Note: the PDK is modified. The flow below ran on IHP SG13G2 with a modified .lib file, in which the cells' delays, pin capacitances and power were randomly rescaled. The results are therefore not those of the original IHP SG13G2. The other PDK files (.lef, .gds, wire RC) are unchanged.

## src/rtl/rob_complete_arbiter.sv

```systemverilog
// rob_complete_arbiter
//   Shares the single ROB probe/finish-write port among three completing
//   units (0=ALU, 1=MEM, 2=BR). One round-robin grant per cycle; the winning
//   completion is written to the ROB probe outputs from a register one cycle
//   after the handshake. A flush drops everything pending and resets priority.
// Ports
//   CLK, RESET            clock; synchronous active-low reset
//   FREEZE                global stall: no grant, no strobe, outputs held
//   FLUSH_IN              pipeline flush: no grant, no strobe, rr_ptr -> 0
//   req_valid_IN[i]       requester i holds a completion
//   req_ready_OUT[i]      requester i accepted this cycle (one-hot or 0)
//   req_idx/exp/taken/target_IN   per-requester payload, packed by requester
//   probeIdx/SetFinBit/SetExpBit/probe_taken/probe_target_OUT   ROB write
//   grantId_OUT           requester that produced the current strobe
module rob_complete_arbiter #(
    parameter int ROB_ADDRWIDTH = 6
) (
    input  logic                       CLK,
    input  logic                       RESET,
    input  logic                       FREEZE,
    input  logic                       FLUSH_IN,
    input  logic [2:0]                 req_valid_IN,
    output logic [2:0]                 req_ready_OUT,
    input  logic [3*ROB_ADDRWIDTH-1:0] req_idx_IN,
    input  logic [2:0]                 req_exp_IN,
    input  logic [2:0]                 req_taken_IN,
    input  logic [95:0]                req_target_IN,
    output logic [ROB_ADDRWIDTH-1:0]   probeIdx_OUT,
    output logic                       probeSetFinBit_OUT,
    output logic                       probeSetExpBit_OUT,
    output logic                       probe_taken_OUT,
    output logic [31:0]                probe_target_OUT,
    output logic [1:0]                 grantId_OUT
);
    localparam int NREQ = 3;
    localparam int AW   = ROB_ADDRWIDTH;

    logic [1:0] rr_ptr;
    logic       gnt_any;
    logic [1:0] gnt_id;
    logic [2:0] sum;
    logic [1:0] cand;

    // Scan rr_ptr, rr_ptr+1, rr_ptr+2 (mod 3); first valid requester wins.
    always_comb begin
        gnt_any = 1'b0;
        gnt_id  = 2'd0;
        sum     = 3'd0;
        cand    = 2'd0;
        if (RESET && !FREEZE && !FLUSH_IN) begin
            for (int k = 0; k < NREQ; k++) begin
                sum  = {1'b0, rr_ptr} + 3'(k);
                cand = (sum >= 3'd3) ? 2'(sum - 3'd3) : sum[1:0];
                if (!gnt_any && req_valid_IN[cand]) begin
                    gnt_any = 1'b1;
                    gnt_id  = cand;
                end
            end
        end
        req_ready_OUT = gnt_any ? (3'b001 << gnt_id) : 3'b000;
    end

    always_ff @(posedge CLK) begin
        if (!RESET) begin
            rr_ptr             <= 2'd0;
            probeIdx_OUT       <= '0;
            probeSetFinBit_OUT <= 1'b0;
            probeSetExpBit_OUT <= 1'b0;
            probe_taken_OUT    <= 1'b0;
            probe_target_OUT   <= 32'd0;
            grantId_OUT        <= 2'd0;
        end else if (FLUSH_IN) begin
            probeSetFinBit_OUT <= 1'b0;
            rr_ptr             <= 2'd0;
        end else if (gnt_any) begin
            // gnt_any is already gated by FREEZE, so this only fires on a live grant
            probeSetFinBit_OUT <= 1'b1;
            probeIdx_OUT       <= req_idx_IN[gnt_id*AW +: AW];
            probeSetExpBit_OUT <= req_exp_IN[gnt_id];
            probe_taken_OUT    <= req_taken_IN[gnt_id];
            probe_target_OUT   <= req_target_IN[gnt_id*32 +: 32];
            grantId_OUT        <= gnt_id;
            rr_ptr             <= (gnt_id == 2'd2) ? 2'd0 : gnt_id + 2'd1;
        end else begin
            // idle or frozen: drop the strobe, keep payload and pointer
            probeSetFinBit_OUT <= 1'b0;
        end
    end
endmodule
```

## config.mk

```make
export PLATFORM = ihp-sg13g2
export DESIGN_NAME = rob_complete_arbiter
export DESIGN_NICKNAME = d
export VERILOG_FILES = /design/src/rtl/rob_complete_arbiter.sv
export SDC_FILE = /design/constraint.sdc
export NUM_CORES = 1
export LEC_CHECK = 0
export BUFFER_PORTS_ARGS = -buffer_cell sg13g2_buf_1
export CAP_MARGIN = 20
export CELL_PAD_IN_SITES_DETAIL_PLACEMENT = 0
export CELL_PAD_IN_SITES_GLOBAL_PLACEMENT = 1
export CORE_AREA = 25 25 147 150
export DETAILED_ROUTE_END_ITERATION = 8
export DIE_AREA = 0 0 172 175
export GPL_ROUTABILITY_DRIVEN = 0
export LIB_FILES = /design/modified/sg13g2_stdcell_typ_1p20V_25C.lib
export PLACE_DENSITY_LB_ADDON = 0.1
export SLEW_MARGIN = 10
export SYNTH_ARGS = -nofsm -noshare
export SYNTH_HDL_FRONTEND = slang
export SYNTH_SLANG_ARGS = --single-unit
```

## constraint.sdc

```tcl
create_clock -name CLK -period 2.2 [get_ports CLK]
set_input_delay 0.11 -clock CLK [delete_from_list [all_inputs] [get_ports CLK]]
set_output_delay 0.11 -clock CLK [all_outputs]
set_load 0.01 [all_outputs]
```

## ihp-sg13g2_excerpts/config.mk

```make
# Excerpt of ihp-sg13g2/config.mk
# A value set with ?= is a default, which the design's own settings replace.
export DONT_USE_CELLS += \
sg13g2_lgcp_1 \
sg13g2_sighold \
sg13g2_slgcp_1 \
sg13g2_dfrbp_2
export MIN_ROUTING_LAYER    ?= Metal2
export MAX_ROUTING_LAYER    ?= Metal5
```

## ihp-sg13g2_excerpts/tech.lef

```lef
# Excerpt of ihp-sg13g2/lef/sg13g2_tech.lef
LAYER Metal1
  TYPE ROUTING ;
  DIRECTION HORIZONTAL ;
  PITCH 0.42 ;
  WIDTH 0.16 ;
END Metal1
LAYER Metal2
  TYPE ROUTING ;
  DIRECTION VERTICAL ;
  PITCH 0.48 ;
  WIDTH 0.20 ;
END Metal2
LAYER Metal3
  TYPE ROUTING ;
  DIRECTION HORIZONTAL ;
  PITCH 0.42 ;
  WIDTH 0.20 ;
END Metal3
LAYER Metal4
  TYPE ROUTING ;
  DIRECTION VERTICAL ;
  PITCH 0.48 ;
  WIDTH 0.20 ;
END Metal4
LAYER Metal5
  TYPE ROUTING ;
  DIRECTION HORIZONTAL ;
  PITCH 0.42 ;
  WIDTH 0.20 ;
END Metal5
# Excerpt of ihp-sg13g2/lef/sg13g2_stdcell.lef
SITE CoreSite
  CLASS CORE ;
  SIZE 0.48 BY 3.78 ;
END CoreSite
```

## ihp-sg13g2_excerpts/setRC.tcl

```tcl
# Excerpt of ihp-sg13g2/setRC.tcl
# kohm/um and pF/um, for estimates until the routed wires are extracted.
set_layer_rc -layer Metal2 -resistance 2.53519E-03 -capacitance 1.69121E-04
set_layer_rc -layer Metal3 -resistance 1.54329E-03 -capacitance 1.82832E-04
set_layer_rc -layer Metal4 -resistance 6.31424E-04 -capacitance 1.66454E-04
set_layer_rc -layer Metal5 -resistance 6.84051E-04 -capacitance 8.57431E-05
set_wire_rc -signal -resistance 2.07259E-03 -capacitance 1.73072E-04
set_wire_rc -clock -resistance 2.48603E-03 -capacitance 1.44812E-04
```

## ihp-sg13g2_excerpts/modified/cells.lib

```liberty
/* Modified .lib (not the original IHP SG13G2 values) */
/* An excerpt, not the whole library; the values are the modified ones that the flow read. It holds,
   for a selection of cell families, the type with the most instances after synthesis of run 1. Some
   cells of the worst setup path after synthesis of run 1 are included. Some of that path's arcs
   have their delay table, with only the index points near the path's slews and loads. Where several
   tables fit an arc's edges, the slowest sets its delay; tables that set no delay on this path are
   left out. Further tables are examples, with their first few index points only. Other cells,
   attributes and tables are omitted. */
/* /design/modified/sg13g2_stdcell_typ_1p20V_25C.lib (modified) */
library (sg13g2_stdcell_typ_1p20V_25C) {
  delay_model : table_lookup;
  capacitive_load_unit (1,pf);
  leakage_power_unit : "1pW";
  time_unit : "1ns";
  voltage_unit : "1V";
  nom_voltage : 1.2;
  power_lut_template (POWER_7x7ds1) {
    variable_1 : input_transition_time;
    variable_2 : total_output_net_capacitance;
  }
  lu_table_template (TIMING_DELAY_7x7ds1) {
    variable_1 : input_net_transition;
    variable_2 : total_output_net_capacitance;
  }
  power_lut_template (passive_POWER_7x1ds1) {
    variable_1 : input_transition_time;
  }
  cell (sg13g2_a21o_1) {
    area : 12.7008;
    pin (X) {
      direction : "output";
      function : "((A1*A2)+B1)";
      max_capacitance : 0.3;
      timing () {
        related_pin : "A2";
        timing_sense : positive_unate;
        timing_type : combinational;
        when : "!B1";
        cell_rise (TIMING_DELAY_7x7ds1) {
          index_1 ("0.0186, 0.0966, 0.174");
          index_2 ("0.001, 0.0234");
          values ( \
            "0.0889254, 0.163042", \
            "0.123807, 0.198368", \
            "0.14928, 0.224991" \
          );
        }
      }
    }
    pin (A1) {
      direction : "input";
      capacitance : 0.00260888;
    }
    pin (A2) {
      direction : "input";
      capacitance : 0.00269505;
    }
    pin (B1) {
      direction : "input";
      capacitance : 0.00252636;
    }
  }
  cell (sg13g2_a21oi_1) {
    area : 9.072;
    cell_leakage_power : 78.9891;
    pin (Y) {
      direction : "output";
      function : "!((A1*A2)+B1)";
      max_capacitance : 0.3;
      internal_power () {
        related_pin : "B1";
        rise_power (POWER_7x7ds1) {
          index_1 ("0.0186, 0.0966, 0.174");
          index_2 ("0.001, 0.0234");
          values ( \
            "0.00130082, 0.00156036", \
            "0.00126634, 0.00141601", \
            "0.00135567, 0.0013716" \
          );
        }
      }
    }
    pin (A1) {
      direction : "input";
      capacitance : 0.00289336;
    }
    pin (A2) {
      direction : "input";
      capacitance : 0.00292751;
    }
    pin (B1) {
      direction : "input";
      capacitance : 0.00276316;
    }
  }
  cell (sg13g2_and2_1) {
    area : 9.072;
    cell_leakage_power : 143.114;
    pin (X) {
      direction : "output";
      function : "(A*B)";
      max_capacitance : 0.3;
      timing () {
        related_pin : "A";
        timing_sense : positive_unate;
        timing_type : combinational;
        cell_rise (TIMING_DELAY_7x7ds1) {
          index_1 ("0.0186, 0.0966");
          index_2 ("0.001, 0.0234, 0.039");
          values ( \
            "0.0716013, 0.145889, 0.193088", \
            "0.106366, 0.181705, 0.228822" \
          );
        }
      }
    }
    pin (A) {
      direction : "input";
      capacitance : 0.00261884;
    }
    pin (B) {
      direction : "input";
      capacitance : 0.0026122;
    }
  }
  cell (sg13g2_buf_1) {
    area : 7.2576;
    cell_leakage_power : 113.627;
    pin (X) {
      direction : "output";
      function : "A";
      max_capacitance : 0.3;
    }
    pin (A) {
      direction : "input";
      capacitance : 0.00212759;
    }
  }
  cell (sg13g2_buf_16) {
    area : 45.36;
    pin (X) {
      direction : "output";
      function : "A";
      max_capacitance : 4.8;
      timing () {
        related_pin : "A";
        timing_sense : positive_unate;
        timing_type : combinational;
        cell_fall (TIMING_DELAY_7x7ds1) {
          index_1 ("0.0186, 0.0966");
          index_2 ("0.001, 0.3744");
          values ( \
            "0.0877408, 0.180088", \
            "0.139218, 0.233364" \
          );
        }
      }
    }
    pin (A) {
      direction : "input";
      capacitance : 0.0160269;
    }
  }
  cell (sg13g2_dfrbpq_1) {
    area : 48.9888;
    cell_leakage_power : 290.994;
    pin (Q) {
      direction : "output";
      function : "IQ";
      max_capacitance : 0.3;
      timing () {
        related_pin : "CLK";
        timing_sense : non_unate;
        timing_type : rising_edge;
        cell_rise (TIMING_DELAY_7x7ds1) {
          index_1 ("0.0186, 0.0966");
          index_2 ("0.001, 0.0234");
          values ( \
            "0.134428, 0.190538", \
            "0.166739, 0.223344" \
          );
        }
      }
    }
    pin (CLK) {
      direction : "input";
      capacitance : 0.00243732;
      internal_power () {
        rise_power (passive_POWER_7x1ds1) {
          index_1 ("0.0186, 0.0966, 0.174");
          values ( \
            "0.00950025, 0.00916803, 0.00919073" \
          );
        }
      }
    }
    pin (D) {
      direction : "input";
      capacitance : 0.00124927;
    }
    pin (RESET_B) {
      direction : "input";
      capacitance : 0.00447626;
    }
    ff (IQ,IQN) {
      clear : "RESET_B'";
      clocked_on : "CLK";
      next_state : "D";
    }
  }
  cell (sg13g2_inv_1) {
    area : 5.4432;
    cell_leakage_power : 71.8236;
    pin (Y) {
      direction : "output";
      function : "!(A)";
      max_capacitance : 0.3;
      timing () {
        related_pin : "A";
        timing_sense : negative_unate;
        timing_type : combinational;
        cell_rise (TIMING_DELAY_7x7ds1) {
          index_1 ("0.0186, 0.0966");
          index_2 ("0.001, 0.0234");
          values ( \
            "0.0236494, 0.0976314", \
            "0.0458084, 0.146486" \
          );
        }
      }
      internal_power () {
        related_pin : "A";
        rise_power (POWER_7x7ds1) {
          index_1 ("0.0186, 0.0966, 0.174");
          index_2 ("0.001, 0.0234");
          values ( \
            "0.00122988, 0.00158155", \
            "0.00122952, 0.00138579", \
            "0.00137813, 0.00134067" \
          );
        }
      }
    }
    pin (A) {
      direction : "input";
      capacitance : 0.00335492;
    }
  }
  cell (sg13g2_nand2_1) {
    area : 7.2576;
    cell_leakage_power : 61.7467;
    pin (Y) {
      direction : "output";
      function : "!(A*B)";
      max_capacitance : 0.3;
    }
    pin (A) {
      direction : "input";
      capacitance : 0.00259734;
    }
    pin (B) {
      direction : "input";
      capacitance : 0.00268031;
    }
  }
  cell (sg13g2_nand2b_1) {
    area : 9.072;
    pin (Y) {
      direction : "output";
      function : "!(!A_N*B)";
      max_capacitance : 0.3;
      timing () {
        related_pin : "A_N";
        timing_sense : positive_unate;
        timing_type : combinational;
        cell_rise (TIMING_DELAY_7x7ds1) {
          index_1 ("0.0186, 0.0966");
          index_2 ("0.001, 0.0234");
          values ( \
            "0.0427137, 0.0964017", \
            "0.0700617, 0.124218" \
          );
        }
      }
    }
    pin (A_N) {
      direction : "input";
      capacitance : 0.00201796;
    }
    pin (B) {
      direction : "input";
      capacitance : 0.00272283;
    }
  }
  cell (sg13g2_nor2_1) {
    area : 7.2576;
    cell_leakage_power : 51.4126;
    pin (Y) {
      direction : "output";
      function : "!(A+B)";
      max_capacitance : 0.3;
      timing () {
        related_pin : "A";
        timing_sense : negative_unate;
        timing_type : combinational;
        cell_rise (TIMING_DELAY_7x7ds1) {
          index_1 ("0.0186, 0.0966");
          index_2 ("0.001, 0.0234");
          values ( \
            "0.0385921, 0.159084", \
            "0.0603618, 0.187717" \
          );
        }
      }
    }
    pin (A) {
      direction : "input";
      capacitance : 0.00398329;
    }
    pin (B) {
      direction : "input";
      capacitance : 0.00382397;
    }
  }
  cell (sg13g2_o21ai_1) {
    area : 9.072;
    cell_leakage_power : 113.976;
    pin (Y) {
      direction : "output";
      function : "!((A1+A2)*B1)";
      max_capacitance : 0.3;
      timing () {
        related_pin : "A1";
        timing_sense : negative_unate;
        timing_type : combinational;
        cell_fall (TIMING_DELAY_7x7ds1) {
          index_1 ("0.0186, 0.0966");
          index_2 ("0.001, 0.0234, 0.039");
          values ( \
            "0.034757, 0.106038, 0.154572", \
            "0.0549092, 0.132416, 0.181301" \
          );
        }
      }
    }
    pin (A1) {
      direction : "input";
      capacitance : 0.00333783;
    }
    pin (A2) {
      direction : "input";
      capacitance : 0.00330719;
    }
    pin (B1) {
      direction : "input";
      capacitance : 0.00317753;
    }
  }
  cell (sg13g2_or3_1) {
    area : 12.7008;
    cell_leakage_power : 91.4423;
    pin (X) {
      direction : "output";
      function : "(A+B+C)";
      max_capacitance : 0.3;
      timing () {
        related_pin : "B";
        timing_sense : positive_unate;
        timing_type : combinational;
        cell_fall (TIMING_DELAY_7x7ds1) {
          index_1 ("0.0186, 0.0966, 0.174");
          index_2 ("0.001, 0.0234");
          values ( \
            "0.165258, 0.261991", \
            "0.201591, 0.29867", \
            "0.228548, 0.327668" \
          );
        }
      }
    }
    pin (A) {
      direction : "input";
      capacitance : 0.00280177;
    }
    pin (B) {
      direction : "input";
      capacitance : 0.00272984;
    }
    pin (C) {
      direction : "input";
      capacitance : 0.00259533;
    }
  }
  cell (sg13g2_tiehi) {
    area : 7.2576;
    cell_leakage_power : 61.5501;
    pin (L_HI) {
      direction : "output";
      function : "1";
    }
  }
}
```

Results with the modified .lib:
# ---- Word level (Yosys, flattened, before mapping)
# Cells that the tools add are included.
dict set report totals {
  out_inout_bits 46
  in_bits 127
  elab_cells 63
  regBits 45
}
dict set report op_classes {
  n_mux 26
  n_eq_ne 1
  shift 3
  n_addsub 6
  n_mul 1
  bitwise_logic 2
  n_reduce_logical 10
  magnitude_cmp 7
}
# cell n
set ops {}
lappend ops {{$shiftx 96x8->32} 1}
lappend ops {{$shiftx 18x6->6} 1}
lappend ops {{$mux 2} 8}
lappend ops {{$lt 2x3->1 const B} 4}
lappend ops {{$mux 1} 12}
lappend ops {{$bmux 1 s2} 5}
lappend ops {{$ge 3x2->1 const B} 2}
lappend ops {{$sub 2x2->2 const B} 3}
lappend ops {{$logic_and 1x1->1} 4}
lappend ops {{$logic_not 1->1} 4}
lappend ops {{$mul 2x2->4 const B} 1}
lappend ops {{$add 2x1->3 const B} 1}
lappend ops {{$add 2x2->3 const B} 1}
lappend ops {{$mux 3} 1}
lappend ops {{$shl 1x2->3 const A} 1}
lappend ops {{$add 2x1->2 const B} 1}
lappend ops {{$eq 2x2->1 const B} 1}
lappend ops {{$ge 2x2->1 const B} 1}
lappend ops {{$not 1->1} 2}
lappend ops {{$reduce_and 2->1} 1}
lappend ops {{$reduce_or 2->1} 1}

# ---- Depth between registers and ports, before layout
# Gate-level depths: netlist of run 1.
dict set report logic_depth {
  ltp_word 16
  mapped_depth 8
  depth_no_buf 7
}

# ---- Least setup slack after synthesis of run 1
# No wires, ideal clock.
dict set report synth_timing {
  path_kind {reg-to-reg}
  from {register rr_ptr[1]}
  to {register probeIdx_OUT[0]}
  arrival_time_ns 0.944
  path_stages_with_launch 8
  n_path_buf 2
  setup_time_ns 0.101
  t_required_ns 2.099
  synth_period_minus_slack_ns 1.045
  path_slack_ns 1.155
  cell_sequence {dfrbpq_1 -> nand2b_1 -> o21ai_1 -> or3_1 -> buf_8 -> buf_16 -> a22oi_1 -> a21o_1}
}
dict set report synth_via {
  elab_chain_len 16
  word_cells_on_any_way 34
  cone_classes {5 x add/sub; 1 x mul; 3 x order compare; 1 x shift; 19 x mux; 5 x reduce/logical}
}
# element line_no
set synth_rtl {}
lappend synth_rtl {{from (decl)} 38} ;# logic [1:0] rr_ptr;
lappend synth_rtl {{from (signal assigned)} 83} ;# rr_ptr <= (gnt_id == 2'd2) ? 2'd0 : gnt_id + 2'd1;
lappend synth_rtl {{branches (longest 16 deep; another with $add 2x1->3)} -}
lappend synth_rtl {{to (signal assigned)} 78} ;# probeIdx_OUT <= req_idx_IN[gnt_id*AW +: AW];
lappend synth_rtl {{to (decl)} 28} ;# output logic [ROB_ADDRWIDTH-1:0] probeIdx_OUT,
# Parallel ways; which one is timed is not known. The select of a mux whose other input is x is not followed.
# A chain may end at the register's enable or synchronous reset.

# ---- Worst setup path after layout of run 1
dict set report layout_timing {
  from {input port RESET}
  to {register probe_taken_OUT}
}
dict set report layout_via {
  elab_chain_len 5
  word_cells_on_any_way 7
  cone_classes {4 x mux; 3 x reduce/logical}
}
# element line_no
set layout_rtl {}
lappend layout_rtl {{from (decl)} 19} ;# input logic RESET,
lappend layout_rtl {{$logic_and 1x1->1 (2 in a row)} 50} ;# if (RESET && !FREEZE && !FLUSH_IN) begin
lappend layout_rtl {{$mux 2} 50}
lappend layout_rtl {{$bmux 1 s2} 80} ;# probe_taken_OUT <= req_taken_IN[gnt_id];
lappend layout_rtl {{$mux 1 (not written as such)} 80}
lappend layout_rtl {{to (signal assigned)} 80}
lappend layout_rtl {{to (decl)} 31} ;# output logic probe_taken_OUT,
# Parallel ways exist; a longest one is shown, timed or not. The select of a mux whose other input is x is not followed.

# ---- The excerpt's cells in the synthesized netlist of run 1
# cell n total_area_um2
set synth_cells_by_type {}
lappend synth_cells_by_type {inv_1 83 451.8}
lappend synth_cells_by_type {dfrbpq_1 45 2204.5}
lappend synth_cells_by_type {a21oi_1 45 408.2}
lappend synth_cells_by_type {nand2_1 42 304.8}
lappend synth_cells_by_type {and2_1 41 372.0}
lappend synth_cells_by_type {a21o_1 40 508.0}
lappend synth_cells_by_type {buf_1 10 72.6}
lappend synth_cells_by_type {nor2_1 8 58.1}
lappend synth_cells_by_type {nand2b_1 5 45.4}
lappend synth_cells_by_type {buf_16 4 181.4}
lappend synth_cells_by_type {o21ai_1 3 27.2}
lappend synth_cells_by_type {or3_1 1 12.7}
lappend synth_cells_by_type {tiehi 1 7.3}
lappend synth_cells_by_type {{other types (12)} 64 742.4}
lappend synth_cells_by_type {total 392 5396.3}

# ---- Slew, load and delay along the worst setup path after synthesis of run 1
# No wires, ideal clock.
dict set report synth_path_start {
  path_kind {reg-to-reg}
  launch_clk_at_ns 0.0000
}
# cell pins edges input_slew_ns fanout load_pF cell_delay_ns out_arrival_ns
set synth_arcs {}
lappend synth_arcs {dfrbpq_1 CLK->Q rise->rise 0.0000 6 0.0162 0.1646 0.1646}
lappend synth_arcs {nand2b_1 A_N->Y rise->rise 0.0648 3 0.0092 0.0787 0.2433}
lappend synth_arcs {o21ai_1 A1->Y rise->fall 0.0460 1 0.0027 0.0474 0.2907}
lappend synth_arcs {or3_1 B->X fall->fall 0.0293 1 0.0079 0.2001 0.4908}
lappend synth_arcs {buf_8 A->X fall->fall 0.0631 7 0.0717 0.1520 0.6428}
lappend synth_arcs {buf_16 A->X fall->fall 0.0600 10 0.0296 0.1222 0.7651}
lappend synth_arcs {a22oi_1 B2->Y fall->rise 0.0319 1 0.0027 0.0672 0.8322}
lappend synth_arcs {a21o_1 A2->X rise->rise 0.0682 1 0.0012 0.1119 0.9442}
dict set report synth_path_end {
  arrival_time_ns 0.9442
  t_required_ns 2.0994
  path_slack_ns 1.1553
}

Results with the modified .lib:
==> run metrics, run 1 <==
status=completed; Max Root-Sink Buffers=2; Pwr Density=212 nW/um^2; H-tree depth=3; Final setup viols=0; r2r endpoint=probe_taken_OUT$_SDFFE_PN0P_; FP Rows=32; total congestion overflow=0; largest cells by area after synthesis=dfrbpq_1 (41%), a21o_1 (9.4%), inv_1 (8.4%), a22oi_1 (8.0%), a21oi_1 (7.6%); Fin. Hold Viols=0; Netlist cell types=25; Pins Over Slew Limit=0; antenna violations before repair=0; CTS Root Cell=buf_4; Post-Syn Area=5400 sq um; WP data arrival=2.06 ns; Iter 0 DRT Violations=178; Crit Path Category=input pin to register; worst slew pin tran=0.359 ns; post-cts gate resize count=0; Reg2Reg Depth=7; Tmin final=1.83 ns; #FFs+latches synth=45; min-delay worst type=input pin to register; crit path cell chain=dlygate4sd3_1 > buf_1 > nand2b_1 > nor2_1 > nand3_1 > buf_2 > buf_1 > a22oi_1 > a21o_1; Routed wire per std cell=25.0 microns; Routed WL=16.1 mm; vias per cell=4.81; worst-path fanout max=8; Leak=499 nW; PortBufs=172; antenna-violating nets left=0; nets=769; max-cap violations=0; initial core utilization=36.7%; Die Span Y=175 microns; worst relative slew slack=85.7%; DPL Wire Length=13.8 mm; Overall Global Routing Usage=7.23%; Most used DFF post-synth=dfrbpq_1; number of detailed-route iterations in the first pass=4; Hold Path Cell Cnt=4; share of layout cells above drive strength 1=3.27%; Worst path slowest cell=dlygate4sd3_1; Worst-Skew Late Latency=0.34 ns; CP delay by family, top=buffers and inverters; fin area=7080 sq um; number of global-route vias before repair=3241; HP Start=req_idx_IN[17]; Mean Syn Cell Area=13.8 sq um; ANT cells=0; area leader, netlist=dfrbpq_1; Vias=3095; RSZ-0062 raised after global routing=no; R2R setup slack=0.62 ns; clock transition at the registers of the reported paths=0.07 ns; worst path bufs/invs=4; slowest stage delay, CP=0.49 ns; max-fanout violation count=0; peak supply drop=2.63 mV; sequential share of the synthesized area=40.9%; Fmax achieved=547 MHz; setup TNS=0 ns; Cells after Synth=392; top-area cell type share of the netlist area=40.9%; clock sink total=45; crit end category=register; IO Count=173; core area=14700 sq um; Pwr Total=1.50 mW; # Taps=0; Placed Instance Area=6900 sq um; Most common cell on crit path=buf_1; CTS tree=built; Die Width=172 microns; first-pass GRT wire length=23.6 mm; clock skew=0.0141 ns; Syn-to-layout area delta=31.1%; DRC=0; worst r2r src=rr_ptr[1]$_SDFFE_PP0P_; Die ar.=30100 sq um; Worst Hold Endpoint=probeIdx_OUT[5]$_SDFFE_PN0P_; final worst-path cycle share=83.1%; Yosys warnings=1; clock buffers created by TritonCTS=9; startpoint types=input pin; largest net degree at the start of global routing=9; WP data required=2.44 ns
## logic make-up (layout without fill, tap and decap cells)
kind of cell,count (synthesis),in the layout,synth area share (%)
and+or+nand+nor,108,108,16.9
other,1,45,0.134
AOI/OAI and AO/OA,128,128,25.5
DFF,45,45,40.9
buffers and inverters,110,317,16.6
## how the worst max path moves through the flow
stage                      startpoint  slack (ns)  depth (start not counted)                           endpoint
6_report                        RESET        0.37                          9       probe_taken_OUT$_SDFFE_PN0P_
5_1_grt                         RESET        0.23                          9   probe_target_OUT[0]$_SDFFE_PN0P_
2_1_floorplan  rr_ptr[1]$_SDFFE_PP0P_        1.16                          7       probeIdx_OUT[0]$_SDFFE_PN0P_
3_3_place_gp          req_valid_IN[2]        0.57                          8  probe_target_OUT[31]$_SDFFE_PN0P_
4_1_cts                         RESET        0.37                          8                   req_ready_OUT[0]
3_5_place_dp          req_valid_IN[2]        0.55                          8       probe_taken_OUT$_SDFFE_PN0P_
## state kept, by name, indices dropped and copies added, names as in the netlist
signal,flops
probe_target_OUT,32
probeSetFinBit_OUT,1
rr_ptr,2
probe_taken_OUT,1
probeSetExpBit_OUT,1
grantId_OUT,2
probeIdx_OUT,6
## what timing repair did
item	4_1_cts	5_1_grt
setup buffers	0	0
hold buffers	1	0
setup endpoints to repair	0	0
endpoints found under the hold margin	1	0
## where the power goes
| part | internal, mW | switching [mW] |
|---|---|---|
| Clock | 0.144 | 0.184 |
| Sequential | 0.979 | 0.00953 |
| Combinational | 0.0708 | 0.116 |
## final cells by class
class                           instances  area, sq um
Tie cell                               45          327
Inverter                               84          459
Timing Repair Buffer                  221         1640
Fill cell                             973         7610
Sequential cell                        45         2200
Clock buffer                           12          158
Multi-Input combinational cell        236         2290
## synth_stat cells (2+ instances only)
master / instances
inv_1: 83
a21oi_1: 45
dfrbpq_1: 45
nand2_1: 42
and2_1: 41
a21o_1: 40
a22oi_1: 40
buf_1: 10
nor2_1: 8
buf_2: 7
buf_8: 5
nand2b_1: 5
buf_16: 4
nor3_1: 3
o21ai_1: 3
nand3_1: 2
## stage by stage
stage / hold slack, ns / instances / setup slack [ns] / util, %
floorplan: 0.184 / 436 / 1.16 / -
global placement: 0.281 / 630 / 0.571 / 47.0
detailed placement: 0.274 / 630 / 0.545 / 47.0
CTS: 0.0413 / 643 / 0.369 / 48.2
global route: 0.0320 / 643 / 0.227 / 48.2
finish: 0.0591 / 643 / 0.372 / 48.2
## worst reg2reg max path: stages (launching register included)
cell	delay, ns
dfrbpq_1	0.22
nand3b_1	0.11
nand3_1	0.06
nand3_1	0.31
buf_2	0.29
buf_1	0.24
a22oi_1	0.14
a21o_1	0.13
## cells in the final DEF (no fill, tap or decap), types with 5 or more instances in the layout
cell      instances
buf_1           215
inv_1            83
a21oi_1          45
dfrbpq_1         45
tiehi            45
nand2_1          42
and2_1           41
a22oi_1          40
a21o_1           40
buf_4             9
nor2_1            8
buf_2             7
nand2b_1          5
## metal layers
metal | track usage [%] | wire [microns] | part of all wire, %
Metal5 | 0 | 0 | 0
Metal4 | 0 | 114 | 0.71
Metal3 | 10.9 | 7000 | 44
Metal2 | 18.8 | 8970 | 56
(Power assumes the default switching activity.)
==> run 2: changes to the inputs <==
--- a/config.mk
+++ b/config.mk
@@ -9,9 +9,9 @@
 export CAP_MARGIN = 20
 export CELL_PAD_IN_SITES_DETAIL_PLACEMENT = 0
 export CELL_PAD_IN_SITES_GLOBAL_PLACEMENT = 1
-export CORE_AREA = 25 25 147 150
+export CORE_AREA = 25 25 158 161
 export DETAILED_ROUTE_END_ITERATION = 8
-export DIE_AREA = 0 0 172 175
+export DIE_AREA = 0 0 183 186
 export GPL_ROUTABILITY_DRIVEN = 0
 export LIB_FILES = /design/modified/sg13g2_stdcell_typ_1p20V_25C.lib
 export PLACE_DENSITY_LB_ADDON = 0.1
==> constraint.sdc (replaced) <==
create_clock -name CLK -period 1.6 [get_ports CLK]
set_input_delay 0.08 -clock CLK [delete_from_list [all_inputs] [get_ports CLK]]
set_output_delay 0.08 -clock CLK [all_outputs]
set_load 0.01 [all_outputs]
Results with the modified .lib:
==> run metrics, run 2 (same netlist as run 1, synthesis figures left out) <==
worst-path fanout max=8 (unchanged); top flop regs=probe_target_OUT (32), probeIdx_OUT (6); clock transition at the registers of the reported paths=0.07 ns (about the same); CP delay by family, top=buffers and inverters; # fillers=1209 (+24%); Top reg by flops=probe_target_OUT; nets=777 (+1.0%); Fin. Hold Viols=0 (unchanged); H-tree depth=3 (unchanged); Net Sw Frac=20.8% (+0.27 points); Crit Path Category=register to primary output; antenna-violating nets left=0 (unchanged); number of global-route vias before repair=3527 (+8.8%); CTS Root Cell=buf_4; worst path bufs/invs=3 (-1); total congestion overflow=0 (unchanged); Die ar.=34000 sq um (+13%); initial core utilization=30.8% (-5.9 points); Worst-Skew Late Latency=0.34 ns (about the same); FP Rows=35 (+9.4%); ANT cells=0 (unchanged); Tmin final=1.51 ns; fin area=7320 sq um (+3.4%); worst slew pin tran=0.255 ns (-0.104 ns); Pint=1.66 mW (+39%); max FFs per register=32 (unchanged); crit end category=primary output; multi-input logic area=2290 sq um (unchanged); most frequent cells in the layout=buf_1 (205), inv_1 (83), a21oi_1 (45), dfrbpq_1 (45), tiehi (45); Routed wire per std cell=25.7 microns (+2.5%); most common cell after layout, fill and taps aside=buf_1; number of detailed-route iterations in the first pass=4 (unchanged); Pwr Density=286 nW/um^2 (+35%); Iter 0 DRT Violations=102 (-43%); # Taps=0 (unchanged); slowest stage delay, CP=0.23 ns (-0.26 ns); Syn-to-layout area delta=35.6%; DPL Wire Length=14.2 mm (+2.7%); Vias=3114 (+0.61%); Routed WL=16.7 mm (+3.8%); Die Span Y=186 microns (+6.3%); Most common cell on crit path=buf_1; Register Area=2200 sq um (unchanged); antenna violations before repair=0 (unchanged); min-delay worst type=input pin to register; vias per cell=4.78 (-0.62%); Net Switching=0.436 mW (+41%); crit path cell chain=nand2b_1 > o21ai_1 > or3_1 > buf_8 > buf_1 > nor2_1 > buf_1; Fmax achieved=662 MHz; core area=17500 sq um (+19%); final worst-path cycle share=94.4%; Final setup viols=0 (unchanged); RSZ-0062 raised after global routing=yes; max-fanout violation count=0 (unchanged); share of layout cells above drive strength 1=5.53% (+2.3 points); clock skew=0.00915 ns (-0.00497 ns); Pins Over Slew Limit=0 (unchanged); WP data required=1.52 ns (-0.92 ns); clock sink total=45 (unchanged); WP data arrival=1.43 ns (-0.63 ns); IO Count=173 (unchanged); R2R setup slack=0.25 ns (-0.37 ns); Gate power share=13.4% (+1.0 points); Leak=670 nW (+34%); clock buffers created by TritonCTS=9 (unchanged); Worst path slowest cell=or3_1; Setup Slack @ Placement=0.148 ns (-0.397 ns); # Post-CTS Setup Buffers=0 (unchanged); peak supply drop=4.70 mV (+79%); Max Root-Sink Buffers=2 (unchanged); DRC=0 (unchanged); Overall Global Routing Usage=6.61% (-0.62 points); PortBufs=172 (unchanged); first-pass GRT wire length=24.7 mm (+4.5%); CTS tree=built; Final WS setup=0.0899 ns (-0.282 ns); clock power share=21.8% (about the same); startpoint types=register; status=completed; max-cap violations=0 (unchanged); largest net degree at the start of global routing=9 (unchanged); Die Width=183 microns (+6.4%); worst relative slew slack=89.8% (+4.1 points); sequential cell fraction of total power=64.8% (-1.0 points); Placed Instance Area=7090 sq um (+2.8%)
## run 2: cell count changes in the layout (fill, tap and decap cells not counted)
cell           delta
buf_1            -10
buf_2             +6
buf_8             +9
dlygate4sd3_1     +3
## run 2: layout make-up
cell class / count / area share, %
Inverter: 84 / 6.27
Sequential cell: 45 / 30.1
Multi-Input combinational cell: 236 / 31.3
Timing Repair Buffer: 229 / 25.7
Tie cell: 45 / 4.46
Clock buffer: 12 / 2.16
## run 2: path summary, 6_finish.rpt
path,depth (start not counted),to,start
worst max register to register,7,probe_target_OUT[27]$_SDFFE_PN0P_,rr_ptr[1]$_SDFFE_PP0P_
worst min-delay path,4,probe_target_OUT[19]$_SDFFE_PN0P_,req_target_IN[83]
worst min register to register,2,grantId_OUT[1]$_SDFFE_PN0P_,grantId_OUT[1]$_SDFFE_PN0P_
worst max-delay path,7,req_ready_OUT[0],rr_ptr[1]$_SDFFE_PP0P_
## run 2: power by group through the flow
stage                     clock (mW)  combinational (mW)  sequential (mW)
after floorplan                    0               0.126             1.39
final                          0.457               0.280             1.36
after CTS                      0.480               0.282             1.36
after global routing           0.524               0.324             1.36
after global placement             0               0.280             1.38
after detailed placement           0               0.280             1.38
## run 2: timing repair
item	in CTS	in global routing
endpoints found under the setup margin	0	15
hold buffers	1	4
hold endpoints to repair	2	3
gates resized for setup	0	1
## run 2: routing by layer
metal | wire length (microns) | vias up | GRT usage [%]
Metal4 | 149 | 0 | 0
Metal3 | 8090 | 27 | 11.6
Metal2 | 8470 | 1322 | 15.2
Metal5 | 0 | - | 0
Metal1 | - | 1765 | -
## run 2: worst register-to-register path, stage by stage (launching register included)
cell and delay (ns):
dfrbpq_1 0.21, nand2b_1 0.09, o21ai_1 0.06, or3_1 0.23
buf_8 0.17, buf_1 0.23, a22oi_1 0.13, a21o_1 0.13
## run 2: metrics by stage
stage / TNS (ns) / total power [mW] / std cells / utilization (%) / hold WS (ns)
final: 0 / 2.10 / 651 / 41.8 / 0.0279
after floorplan: 0 / 1.52 / 436 / - / 0.154
after global placement: 0 / 1.66 / 635 / 40.5 / 0.285
after CTS: 0 / 2.12 / 648 / 41.5 / 0.00566
after detailed placement: 0 / 1.66 / 635 / 40.5 / 0.286
after global routing: -0.0395 / 2.21 / 651 / 41.8 / 0.00224
==> run 3: changes to the inputs <==
--- a/config.mk
+++ b/config.mk
@@ -6,7 +6,6 @@
 export NUM_CORES = 1
 export LEC_CHECK = 0
 export BUFFER_PORTS_ARGS = -buffer_cell sg13g2_buf_1
-export CAP_MARGIN = 20
 export CELL_PAD_IN_SITES_DETAIL_PLACEMENT = 0
 export CELL_PAD_IN_SITES_GLOBAL_PLACEMENT = 1
 export CORE_AREA = 25 25 158 161
@@ -14,7 +13,7 @@
 export DIE_AREA = 0 0 183 186
 export GPL_ROUTABILITY_DRIVEN = 0
 export LIB_FILES = /design/modified/sg13g2_stdcell_typ_1p20V_25C.lib
-export PLACE_DENSITY_LB_ADDON = 0.1
+export PLACE_DENSITY = 0.86
 export SLEW_MARGIN = 10
 export SYNTH_ARGS = -nofsm -noshare
 export SYNTH_HDL_FRONTEND = slang
Results with the modified .lib:
==> run metrics, run 3 (same netlist as run 1, synthesis figures left out) <==
ANT cells=0 (unchanged); CTS tree=built; peak supply drop=2.41 mV (-49%); antenna violations before repair=0 (unchanged); Max Root-Sink Buffers=2 (unchanged); core area=17500 sq um (unchanged); max FFs per register=32 (unchanged); Iter 0 DRT Violations=105 (+2.9%); WP data arrival=1.76 ns (+0.33 ns); Routed WL=16.1 mm (-3.9%); FP Rows=35 (unchanged); status=completed; Syn-to-layout area delta=35.6% (about the same); Fmax achieved=658 MHz (-0.60%); Worst-Skew Late Latency=0.34 ns (about the same); DRC=0 (unchanged); clock buffers created by TritonCTS=9 (unchanged); crit end category=register; max-cap violations=0 (unchanged); worst relative slew slack=89.7% (-0.094 points); Routed wire per std cell=24.8 microns (-3.3%); worst slew pin tran=0.258 ns (+0.00236 ns); Crit Path Category=input pin to register; most common cell after layout, fill and taps aside=buf_1; Final WS setup=0.0808 ns (-0.00911 ns); Leak=678 nW (+1.1%); CTS Root Cell=buf_4; setup TNS=0 ns (unchanged); Pwr Density=284 nW/um^2 (-0.70%); DPL Wire Length=13.9 mm (-2.3%); Die Span Y=186 microns (unchanged); H-tree depth=3 (unchanged); Die Width=183 microns (unchanged); vias per cell=4.92 (+2.8%); startpoint types=input pin; final worst-path cycle share=95.0% (+0.57 points); total congestion overflow=0 (unchanged); final core occ=41.7% (about the same); number of global-route vias before repair=3452 (-2.1%); max-fanout violation count=0 (unchanged); Pins Over Slew Limit=0 (unchanged); number of detailed-route iterations in the first pass=4 (unchanged); fin area=7320 sq um (about the same); # Taps=0 (unchanged); Setup Slack @ Placement=0.247 ns (+0.0986 ns); largest net degree at the start of global routing=9 (unchanged); Top reg by flops=probe_target_OUT; Tmin final=1.52 ns (+0.00911 ns); Overall Global Routing Usage=6.30% (-0.31 points); Final setup viols=0 (unchanged); clock transition at the registers of the reported paths=0.06 ns (about the same); Fin. Hold Viols=0 (unchanged); PortBufs=172 (unchanged); Pwr Total=2.08 mW (-0.72%); WP data required=1.84 ns (+0.32 ns); min-delay worst type=input pin to register; clock skew=0.00516 ns (-0.00399 ns); most frequent cells in the layout=buf_1 (203), inv_1 (83), a21oi_1 (45), tiehi (45), dfrbpq_1 (44); IO Count=173 (unchanged); Placed Instance Area=7050 sq um (-0.61%); worst-path fanout max=8 (unchanged); share of layout cells above drive strength 1=5.10% (-0.43 points); Vias=3181 (+2.2%); # fillers=1173 (-3.0%); initial core utilization=30.8% (unchanged); nets=773 (-0.51%); clock sink total=45 (unchanged); Die ar.=34000 sq um (unchanged); first-pass GRT wire length=23.7 mm (-4.0%); RSZ-0062 raised after global routing=no; top flop regs=probe_target_OUT (32), probeIdx_OUT (6); antenna-violating nets left=0 (unchanged)
-- run 3: changes by cell type in the layout (fill, tap and decap cells not counted), sizes merged --
cell	delta
dlygate4sd3	+2
buf	-6
-- run 3: layout make-up --
type / count / area [sq um] / area share [%]
Clock buffer: 12 / 158 / 2.16
Inverter: 84 / 459 / 6.27
Multi-Input combinational cell: 236 / 2290 / 31.3
Sequential cell: 45 / 2210 / 30.2
Tie cell: 45 / 327 / 4.46
Timing Repair Buffer: 225 / 1880 / 25.6
-- run 3: worst paths after layout --
| kind | from | to | slack [ns] | depth (start not counted) |
|---|---|---|---|---|
| min reg2reg | grantId_OUT[1]$_SDFFE_PN0P_ | grantId_OUT[1]$_SDFFE_PN0P_ | 0.29 | 2 |
| max | RESET | probe_target_OUT[12]$_SDFFE_PN0P_ | 0.08 | 9 |
| min | req_target_IN[89] | probe_target_OUT[25]$_SDFFE_PN0P_ | 0.04 | 4 |
| max reg2reg | rr_ptr[0]$_SDFFE_PP0P_ | probe_target_OUT[12]$_SDFFE_PN0P_ | 0.30 | 7 |
-- run 3: what timing repair did --
item / CTS / global route
hold buffers: 1 / 5
endpoints found under the hold margin: 2 / 5
resized for setup: 0 / 2
setup endpoints to repair: 0 / 1
setup buffers: 0 / 1
-- run 3: routing by layer --
layer	vias up	routed length [microns]	track usage (%)
Metal3	34	7470	10.5
Metal4	0	181	0
Metal5	-	0	0
Metal1	1753	-	-
Metal2	1394	8400	15.3
-- run 3: worst max-delay path, stage by stage --
cell and delay [ns]:
buf_1 0.11, dlygate4sd3_1 0.57, nand2b_1 0.07, nor2_1 0.08, nand3_1 0.13, buf_1 0.20
buf_1 0.24, a22oi_1 0.15, a21o_1 0.14
-- run 3: power breakdown --
part           total (mW)  switching (mW)  internal, mW
logic               0.277           0.162         0.114
registers            1.36          0.0131          1.35
clock network       0.444           0.246         0.197
-- run 3: stage by stage --
stage,std cells,hold WS (ns)
floorplan,436,0.154
global placement,628,0.274
detailed placement,628,0.277
CTS,641,0.00102
global route,647,0.00389
finish,647,0.0379
